`src/rtl/sync_fifo_pkg.sv`:
```
// -----------------------------------------------------------------------------
// sync_fifo_pkg
// Shared defaults and helpers for the sync_fifo_param single-clock FIFO.
//   DEF_DATA_W / DEF_DEPTH / DEF_AE_LEVEL : default parameter values
//   ptr_width(depth)    : bits needed to address DEPTH entries
//   cnt_width(depth)    : bits needed to hold a fill level of 0..DEPTH
//   cfg_ok(...)         : elaboration-time sanity check of the parameter set
// Optional feature macro: SYNC_FIFO_FWFT_EN (consumed by the other files).
// -----------------------------------------------------------------------------
package sync_fifo_pkg;

    localparam int DEF_DATA_W   = 8;
    localparam int DEF_DEPTH    = 16;
    localparam int DEF_AE_LEVEL = 2;

    // A depth of 1 would give $clog2 == 0; keep at least one address bit.
    function automatic int ptr_width(input int depth);
        return (depth <= 1) ? 1 : $clog2(depth);
    endfunction

    function automatic int cnt_width(input int depth);
        return $clog2(depth + 1);
    endfunction

    // Legal ranges: DATA_W >= 1, DEPTH >= 2, AF_LEVEL in 1..DEPTH,
    // AE_LEVEL in 0..DEPTH-1.
    function automatic bit cfg_ok(input int data_w, input int depth,
                                  input int af_level, input int ae_level);
        return (data_w >= 1) && (depth >= 2) &&
               (af_level >= 1) && (af_level <= depth) &&
               (ae_level >= 0) && (ae_level <= depth - 1);
    endfunction

endpackage : sync_fifo_pkg

```
`src/rtl/sync_fifo_mem.sv`:
```
// -----------------------------------------------------------------------------
// sync_fifo_mem
// Simple dual-port storage for sync_fifo_param. One write port, one read port.
// The array itself is never reset.
//   clk      : clock
//   rst      : async active-high reset (clears the registered read word only)
//   wr_en    : write strobe, wr_data stored at wr_addr on the rising edge
//   wr_addr  : write address (0..DEPTH-1)
//   wr_data  : write data
//   rd_en    : read strobe (standard mode: loads rd_data from rd_addr)
//   rd_addr  : read address (0..DEPTH-1)
//   rd_data  : read data
// Macro SYNC_FIFO_FWFT_EN: when defined rd_data is a combinational view of
// mem[rd_addr]; otherwise rd_data is a register loaded on rd_en.
// -----------------------------------------------------------------------------
module sync_fifo_mem #(
    parameter int DATA_W = 8,
    parameter int DEPTH  = 16,
    parameter int PTR_W  = 4
) (
    input  logic              clk,
    input  logic              rst,
    input  logic              wr_en,
    input  logic [PTR_W-1:0]  wr_addr,
    input  logic [DATA_W-1:0] wr_data,
    input  logic              rd_en,
    input  logic [PTR_W-1:0]  rd_addr,
    output logic [DATA_W-1:0] rd_data
);

    logic [DATA_W-1:0] mem [DEPTH];

    always_ff @(posedge clk) begin
        if (wr_en) begin
            mem[wr_addr] <= wr_data;
        end
    end

`ifdef SYNC_FIFO_FWFT_EN
    // Head word is always visible; reset and rd_en are not needed here.
    assign rd_data = mem[rd_addr];

    logic unused_ok;
    assign unused_ok = rst ^ rd_en;
`else
    // Registered read. On a simultaneous read/write of the same entry
    // (full FIFO, rd+wr) the old word is returned, which is the head word.
    always_ff @(posedge clk or posedge rst) begin
        if (rst) begin
            rd_data <= '0;
        end else if (rd_en) begin
            rd_data <= mem[rd_addr];
        end
    end
`endif

endmodule : sync_fifo_mem

```
`src/rtl/sync_fifo_param.sv`:
```
// -----------------------------------------------------------------------------
// sync_fifo_param
// Parametrised single-clock FIFO with arbitrary (non power-of-2) depth,
// programmable almost-full/almost-empty thresholds, fill level, read-valid
// strobe and sticky overflow/underflow flags.
//   clk, rst      : clock, async active-high reset
//   i_wren        : write request,  i_wrdata : write data
//   i_rden        : read request (pop)
//   o_rddata      : read data,      o_rdvalid : o_rddata valid
//   o_full        : count == DEPTH, o_empty   : count == 0
//   o_alm_full    : count >= AF_LEVEL
//   o_alm_empty   : count <= AE_LEVEL
//   o_count       : current fill level
//   o_overflow    : sticky, write attempted while full and not accepted
//   o_underflow   : sticky, read attempted while empty
// Macro SYNC_FIFO_FWFT_EN: first-word-fall-through read mode when defined,
// 1-cycle registered read otherwise. Flags, count and errors are the same in
// both modes.
//
// Handshake: a write is taken on any rising edge where i_wren is high and
// the FIFO is not full, or is full but a read is taken in the same cycle.
// A read is taken on any rising edge where i_rden is high and the FIFO is
// not empty. Requests that are not taken are dropped (and flagged), never
// held over; there is no back-pressure beyond o_full/o_empty.
// -----------------------------------------------------------------------------
module sync_fifo_param
    import sync_fifo_pkg::*;
#(
    parameter int DATA_W   = DEF_DATA_W,
    parameter int DEPTH    = DEF_DEPTH,
    parameter int AF_LEVEL = DEPTH - 2,
    parameter int AE_LEVEL = DEF_AE_LEVEL
) (
    input  logic                         clk,
    input  logic                         rst,
    input  logic                         i_wren,
    input  logic [DATA_W-1:0]            i_wrdata,
    input  logic                         i_rden,
    output logic [DATA_W-1:0]            o_rddata,
    output logic                         o_rdvalid,
    output logic                         o_full,
    output logic                         o_empty,
    output logic                         o_alm_full,
    output logic                         o_alm_empty,
    output logic [$clog2(DEPTH+1)-1:0]   o_count,
    output logic                         o_overflow,
    output logic                         o_underflow
);

    localparam int PTR_W = ptr_width(DEPTH);
    localparam int CNT_W = cnt_width(DEPTH);

    localparam logic [PTR_W-1:0] PTR_LAST = PTR_W'(DEPTH - 1);
    localparam logic [CNT_W-1:0] CNT_FULL = CNT_W'(DEPTH);
    localparam logic [CNT_W-1:0] CNT_AF   = CNT_W'(AF_LEVEL);
    localparam logic [CNT_W-1:0] CNT_AE   = CNT_W'(AE_LEVEL);

    if (!cfg_ok(DATA_W, DEPTH, AF_LEVEL, AE_LEVEL)) begin : g_bad_cfg
        $error("sync_fifo_param: illegal DATA_W/DEPTH/AF_LEVEL/AE_LEVEL");
    end

    logic [PTR_W-1:0] wr_ptr_q, rd_ptr_q;
    logic [CNT_W-1:0] count_q,  count_next;
    logic             full_q, empty_q, afull_q, aempty_q;
    logic             ovf_q, unf_q;
    logic             rd_acc, wr_acc;
    logic [DATA_W-1:0] mem_rdata;

    // Acceptance uses the registered flags; a write into a full FIFO only
    // succeeds when it is paired with an accepted read.
    assign rd_acc     = i_rden & ~empty_q;
    assign wr_acc     = i_wren & (~full_q | rd_acc);
    assign count_next = count_q + CNT_W'(wr_acc) - CNT_W'(rd_acc);

    // Explicit wrap so non power-of-2 depths work.
    function automatic logic [PTR_W-1:0] ptr_inc(input logic [PTR_W-1:0] p);
        return (p == PTR_LAST) ? '0 : p + PTR_W'(1);
    endfunction

    always_ff @(posedge clk or posedge rst) begin
        if (rst) begin
            wr_ptr_q <= '0;
            rd_ptr_q <= '0;
            count_q  <= '0;
            full_q   <= 1'b0;
            empty_q  <= 1'b1;
            afull_q  <= 1'b0;
            aempty_q <= 1'b1;
            ovf_q    <= 1'b0;
            unf_q    <= 1'b0;
        end else begin
            if (wr_acc) begin
                wr_ptr_q <= ptr_inc(wr_ptr_q);
            end
            if (rd_acc) begin
                rd_ptr_q <= ptr_inc(rd_ptr_q);
            end
            count_q  <= count_next;
            // Flags come from count_next so they line up with o_count.
            full_q   <= (count_next == CNT_FULL);
            empty_q  <= (count_next == '0);
            afull_q  <= (count_next >= CNT_AF);
            aempty_q <= (count_next <= CNT_AE);
            ovf_q    <= ovf_q | (i_wren & ~wr_acc);
            unf_q    <= unf_q | (i_rden & empty_q);
        end
    end

    sync_fifo_mem #(
        .DATA_W (DATA_W),
        .DEPTH  (DEPTH),
        .PTR_W  (PTR_W)
    ) u_mem (
        .clk     (clk),
        .rst     (rst),
        .wr_en   (wr_acc),
        .wr_addr (wr_ptr_q),
        .wr_data (i_wrdata),
        .rd_en   (rd_acc),
        .rd_addr (rd_ptr_q),
        .rd_data (mem_rdata)
    );

`ifdef SYNC_FIFO_FWFT_EN
    // The array is not reset, so the head word is masked while empty to keep
    // o_rddata at zero after reset.
    assign o_rddata  = empty_q ? '0 : mem_rdata;
    assign o_rdvalid = ~empty_q;
`else
    logic rdvalid_q;

    always_ff @(posedge clk or posedge rst) begin
        if (rst) begin
            rdvalid_q <= 1'b0;
        end else begin
            rdvalid_q <= rd_acc;
        end
    end

    assign o_rddata  = mem_rdata;
    assign o_rdvalid = rdvalid_q;
`endif

    assign o_full      = full_q;
    assign o_empty     = empty_q;
    assign o_alm_full  = afull_q;
    assign o_alm_empty = aempty_q;
    assign o_count     = count_q;
    assign o_overflow  = ovf_q;
    assign o_underflow = unf_q;

endmodule : sync_fifo_param
```
`config.mk`:
```
export PLATFORM = asap7
export DESIGN_NAME = sync_fifo_param
export DESIGN_NICKNAME = d
export VERILOG_FILES = /design/src/rtl/sync_fifo_pkg.sv /design/src/rtl/sync_fifo_mem.sv /design/src/rtl/sync_fifo_param.sv
export SDC_FILE = /design/constraint.sdc
export NUM_CORES = 1
export LEC_CHECK = 0
export BUFFER_PORTS_ARGS = -buffer_cell BUFx2_ASAP7_75t_R
export CAP_MARGIN = 20
export CORE_MARGIN = 0.75
export CORE_UTILIZATION = 40
export CORNER = WC
export DETAILED_ROUTE_END_ITERATION = 12
export GPL_TIMING_DRIVEN = 1
export PLACE_DENSITY = 0.6
export SYNTH_ARGS = -nofsm -noshare
export SYNTH_HDL_FRONTEND = slang
export SYNTH_SLANG_ARGS = --single-unit
```
`constraint.sdc`:
```
# times in ps, capacitances in fF
create_clock -name clk -period 720 [get_ports clk]
set_input_delay 180 -clock clk [delete_from_list [all_inputs] [get_ports clk]]
set_output_delay 180 -clock clk [all_outputs]
set_load 2 [all_outputs]
```
==> run metrics, run 1 <==
Via density=7.20; DRC violation total after the first TritonRoute iteration=180; H-tree depth=4; wire length per cell=2.16 µm; first-pass iteration count of the detailed router=2; Setup CP Type=reg -> reg; share of the synthesized area in the top cell type=0.345; DIE WIDTH=17.9 µm; grt ovf=0; Crit Path Max Fanout=4; largest net degree at the start of global routing=45; status=finished clean; port buffer count=31; CTS root buf=BUFx4; cell count after synthesis=809; Worst slew margin=0.281; core area=266 µm²; Antenna diodes=0; Syn Std Cell Area=108 µm²; Placed Cells=941; WP data arrival=672 ps; period utilization=0.794; max-cap viol count=0; clock sinks=156; DRC=0; DIE AREA=322 µm²; Synth Area per Inst=0.134 µm²; nets=853; Final Hold Viols=0; first-pass GRT wire length=3230 µm; ratio of cells with drive above 1 in the final layout=0.312; Reg clk slew, reported paths=25 ps; post-synthesis register bit count=156; Placer Congestion=0.541; FMAX=1.75 GHz; chip height=17.9 µm; setup violators final=0; vias in the first global route=5924; Global Route Usage Sum=0.0799; max-slew violations=0; worst skew pair latency=127 ps; sequential fraction of the synthesis area=0.443; Final min period=572 ps; Num CTS Buffers=17; Critical Path RT=820 ps; Worst Skew=10.4 ps; setup bufs post-CTS=0; Hold WS=81.3 ps; post-cts sizing count=0; worst vdd ir=3.94 mV; via count=7002; Final TNS setup=0 ps; Tightest Pin Transition=230 ps; initial core utilization=0.407; M4 wire len=138 µm; num ports=32; P_leak=1210 nW; Hold Crit Class=reg -> reg; area delta synth->final=7.06%; largest cells by area after synthesis=DFFHQNx1, OA21x2, NAND2x1; maximum clock path buffer count=2; Cell Rows=60; yosys warns=1; Setup crit end kind=flip-flop; Hold Buf Count CTS=0; ANT nets after route=0; Synth cell types=38; area leader, netlist=DFFHQNx1; routed length on M2=953 µm; Power per Cell Area=9780 nW/µm²; Non-Filler Instances=973; CTS tree=built; post-detailed-routing wire length=2100 µm; M3 wire length=980 µm; dpl hpwl=1350 µm; RSZ-0062 raised after global routing=false; crit start category=flip-flop; Core Util, Final=0.436
-- layout make-up --
type	count	area, µm²
Clock buffer	22	4.59
Clock inverter	10	1.14
Fill cell	1288	150
Inverter	98	4.36
Multi-Input combinational cell	500	50.2
Sequential cell	156	47.9
Tap cell	120	3.50
Tie cell	28	1.22
Timing Repair Buffer	39	2.92
-- per-layer routing --
metal  track usage  vias up  share of wire
M2           0.208     3953           0.45
M5          0.0158        0          0.013
M7               0        -              0
M1               -     2729              -
M4          0.0175       26          0.066
M3           0.150      294           0.47
M6               0        0              0
-- state kept, by name (all words and copies together), names as in the netlist --
signal / count
u_mem.mem: 128
u_mem.rd_data: 8
o_count: 5
rd_ptr_q: 4
wr_ptr_q: 4
o_alm_empty: 1
o_alm_full: 1
o_empty: 1
o_full: 1
o_overflow: 1
o_rdvalid: 1
o_underflow: 1
-- metrics by stage --
step           setup WS [ps]  power [mW]  instance area, µm²
6_report                 148        1.13                 116
2_1_floorplan           77.7       0.898                 109
5_1_grt                  118        1.17                 116
3_5_place_dp            39.6       0.946                 110
3_3_place_gp            45.0       0.944                 110
4_1_cts                  147        1.14                 116
-- cell usage after synthesis --
master	n
AO21x1	84
AND4x2	4
AND5x1	2
NOR2x1	31
OR2x2	3
BUFx6f	12
INVx1	94
INVx2	4
AND3x1	50
XNOR2x2	9
FAx1	1
BUFx2	21
TIEHIx1	1
BUFx12f	3
OAI21x1	2
OR3x1	2
OA21x2	122
DFFHQNx1	128
NAND2x1	123
AND2x4	4
NOR3x1	1
XOR2x2	2
NAND2x2	5
BUFx4f	2
AO211x2	1
AO221x1	8
OR5x1	3
AND2x2	5
AO21x2	1
AND3x2	1
OA222x2	16
AND4x1	1
OA31x2	1
BUFx3	16
XNOR2x1	1
AOI211x1	1
OA211x2	16
DFFASRHQNx1	28
-- cell usage in the layout, fill, tap and decap left out, drive strengths merged, types with 3 or more instances in the layout --
| cell | count |
|---|---|
| NOR2 | 31 |
| XNOR2 | 10 |
| AO221 | 8 |
| OA211 | 16 |
| AO21 | 85 |
| AND2 | 9 |
| DFFHQN | 128 |
| BUF | 61 |
| OR2 | 3 |
| TIEHI | 28 |
| OR5 | 3 |
| OA21 | 122 |
| DFFASRHQN | 28 |
| OA222 | 16 |
| AND4 | 5 |
| NAND2 | 128 |
| AND3 | 51 |
| INV | 107 |
-- final timing paths --
path / from / to / slack (ps) / cells after the start
hold reg to reg: o_overflow / o_overflow / 81 / 1
hold / removal: o_overflow / o_overflow / 81 / 1
min in group asynchronous: rst / u_mem.rd_data[3] / 102 / 2
max in group asynchronous: rst / o_empty / 517 / 2
setup / recovery: o_empty / o_empty / 148 / 11
setup reg to reg: o_empty / o_empty / 148 / 11
-- worst max-delay path: stages (launching register included) --
cell and delay (ps):
DFFASRHQNx1 113, NAND2x1 42, INVx2 25, NAND2x2 23, OA21x2 44, NOR2x1 22
FAx1 61, AND4x1 57, AO21x1 27, XNOR2x2 62, NOR3x1 24, AND3x2 44
-- power by group --
| part | internal, mW | switching (mW) | total [mW] |
|---|---|---|---|
| Clock | 0.111 | 0.0821 | 0.193 |
| Sequential | 0.377 | 0.0632 | 0.440 |
| Combinational | 0.265 | 0.234 | 0.499 |
-- cells by family after synthesis --
family                   share of synthesized area
AO/OA/AOI/OAI                                0.246
XOR/XNOR                                    0.0179
adder cells (fa/ha/maj)                    0.00189
buffers and inverters                       0.0928
flip-flops                                   0.443
other                                     0.000404
AND/OR/NAND/NOR                              0.198
No activity file was read; power rests on OpenSTA's default activity.
==> run 2, diff against run 1 <==
==> constraint.sdc (replaced) <==
# times in ps, capacitances in fF
create_clock -name clk -period 530 [get_ports clk]
set_input_delay 132.5 -clock clk [delete_from_list [all_inputs] [get_ports clk]]
set_output_delay 132.5 -clock clk [all_outputs]
set_load 2 [all_outputs]
==> run metrics, run 2 (same netlist as run 1, synthesis figures left out) <==
dpl hpwl=1390 µm; ratio of cells with drive above 1 in the final layout=0.333; Num CTS Buffers=17; slowest stage delay, CP=108 ps; maximum clock path buffer count=2; delay-heaviest family, CP=simple AND/OR/NAND/NOR gates; clock share of power=0.181; core area=266 µm²; first-pass GRT wire length=3280 µm; nets=877; wire length per cell=2.12 µm; critical path, cell by cell=NAND2x2 -> INVx3 -> NAND2x2 -> OA21x2 -> NOR2x1 -> FAx1 -> BUFx3 -> NOR2x1 -> AO21x1 -> XNOR2x2 -> NOR3x1 -> AND3x2; Critical Path RT=628 ps; period utilization=1.00; first-pass iteration count of the detailed router=4; failing checks=negative setup slack; H-tree depth=4; max-cap viol count=0; sw power=522 µW; Internal Power=1.06 mW; Gate power share=0.445; DIE AREA=322 µm²; Crit Path Max Fanout=3; Worst Skew=8.22 ps; port buffer count=31; crit start category=flip-flop; ANT nets after route=0; fin worst setup slack=-0.0183 ps; DRC=0; largest net degree at the start of global routing=57; Final min period=530 ps; Hold Crit Class=in -> async; RSZ-0062 raised after global routing=true; clock sinks=156; Final Hold Viols=0; status=complete, but fails checks; Placer Congestion=0.530; M4 wire len=126 µm; CTS tree=built; max-slew violations=0; post-detailed-routing wire length=2110 µm; Via density=7.03; via count=7008; chip height=17.9 µm; setup violators final=1; initial core utilization=0.407; worst skew pair latency=125 ps; grt ovf=0; Final TNS setup=-0.0183 ps; Setup crit end kind=flip-flop; Place WS=-64.0 ps; CP Buf/Inv Count=2; commonest non-fill, non-tap cell in the layout=DFFHQNx1; worst vdd ir=6.76 mV; Tightest Pin Transition=196 ps; WP depth=12; sw frac=0.329; FMAX=1.89 GHz; Hold Buf Count CTS=0; Power per Cell Area=13400 nW/µm²; area delta synth->final=9.46%; Top reg by flops=u_mem.mem; Global Route Usage Sum=0.0810; WP data arrival=628 ps; Worst slew margin=0.388; Seq pwr share=0.374; CP max stage cell=DFFASRHQNx1; commonest cells after routing, fill and taps aside=DFFHQNx1, NAND2x1, OA21x2; DIE WIDTH=17.9 µm; Reg clk slew, reported paths=24 ps; DRC violation total after the first TritonRoute iteration=174; vias in the first global route=6161; R2R cell count=12; Setup CP Type=reg -> reg; max reg flops=128; CTS root buf=BUFx4; Antenna diodes=0; Cell Rows=60; Power Total=1.59 mW; P_leak=1270 nW; routed length on M2=974 µm; num ports=32; M3 wire length=982 µm
[run 2: cell types whose count changed in the layout (fill, tap and decap cells not counted), sizes merged]
cell	previous run	this run
INV	107	106
CKINVDC	1	0
BUF	61	87
[run 2: power by group through the flow]
stage | clock (mW) | sequential (mW) | combinational, mW
floorplan | 0 | 0.594 | 0.625
global placement | 0 | 0.603 | 0.701
detailed placement | 0 | 0.603 | 0.701
CTS | 0.288 | 0.594 | 0.705
global route | 0.297 | 0.601 | 0.743
finish | 0.286 | 0.593 | 0.705
[run 2: layout make-up]
type | count | area (µm²)
Sequential cell | 156 | 47.9
Clock inverter | 8 | 0.758
Multi-Input combinational cell | 500 | 50.2
Tie cell | 28 | 1.22
Fill cell | 1358 | 147
Tap cell | 120 | 3.50
Clock buffer | 24 | 5.34
Timing Repair Buffer | 63 | 5.03
Inverter | 98 | 4.42
[run 2: metrics by stage]
stage	instance area, µm²	std cells	utilization	hold WS [ps]
after global placement	112	963	0.422	81.3
final	118	997	0.445	55.4
after detailed placement	112	963	0.422	82.1
after CTS	118	996	0.445	55.1
after global routing	118	997	0.445	55.0
after floorplan	110	836	-	77.6
[run 2: worst paths after layout]
check,from,to,slack [ps]
hold reg to reg,o_overflow,o_overflow,81
min in group clk,i_rden,o_underflow,75
max in group asynchronous,rst,o_alm_empty,371
hold / removal,rst,rd_ptr_q[2],55
setup / recovery,o_empty,o_empty,-0.02
setup reg to reg,o_empty,o_empty,-0.02
[run 2: worst register-to-register path, stage by stage (launching register included)]
cell and delay (ps):
DFFASRHQNx1 108, NAND2x2 31, INVx3 19, NAND2x2 17, OA21x2 36, NOR2x1 22, FAx1 61, BUFx3 46
NOR2x1 14, AO21x1 38, XNOR2x2 46, NOR3x1 23, AND3x2 43
[run 2: timing repair]
action                                  in CTS  in global routing
gates cloned                                 0                  0
endpoints found under the setup margin       2                  4
setup buffers                                1                  1
endpoints found under the hold margin        0                  0
gates resized for setup                      0                  1
pin swaps                                    1                  5
[run 2: routing by layer]
layer / global-route usage / vias to the layer above / part of all wire
M1: - / 2777 / -
M2: 0.209 / 3966 / 0.46
M3: 0.153 / 239 / 0.46
M4: 0.0176 / 26 / 0.060
M5: 0.0175 / 0 / 0.015
M6: 0 / 0 / 0
M7: 0 / - / 0
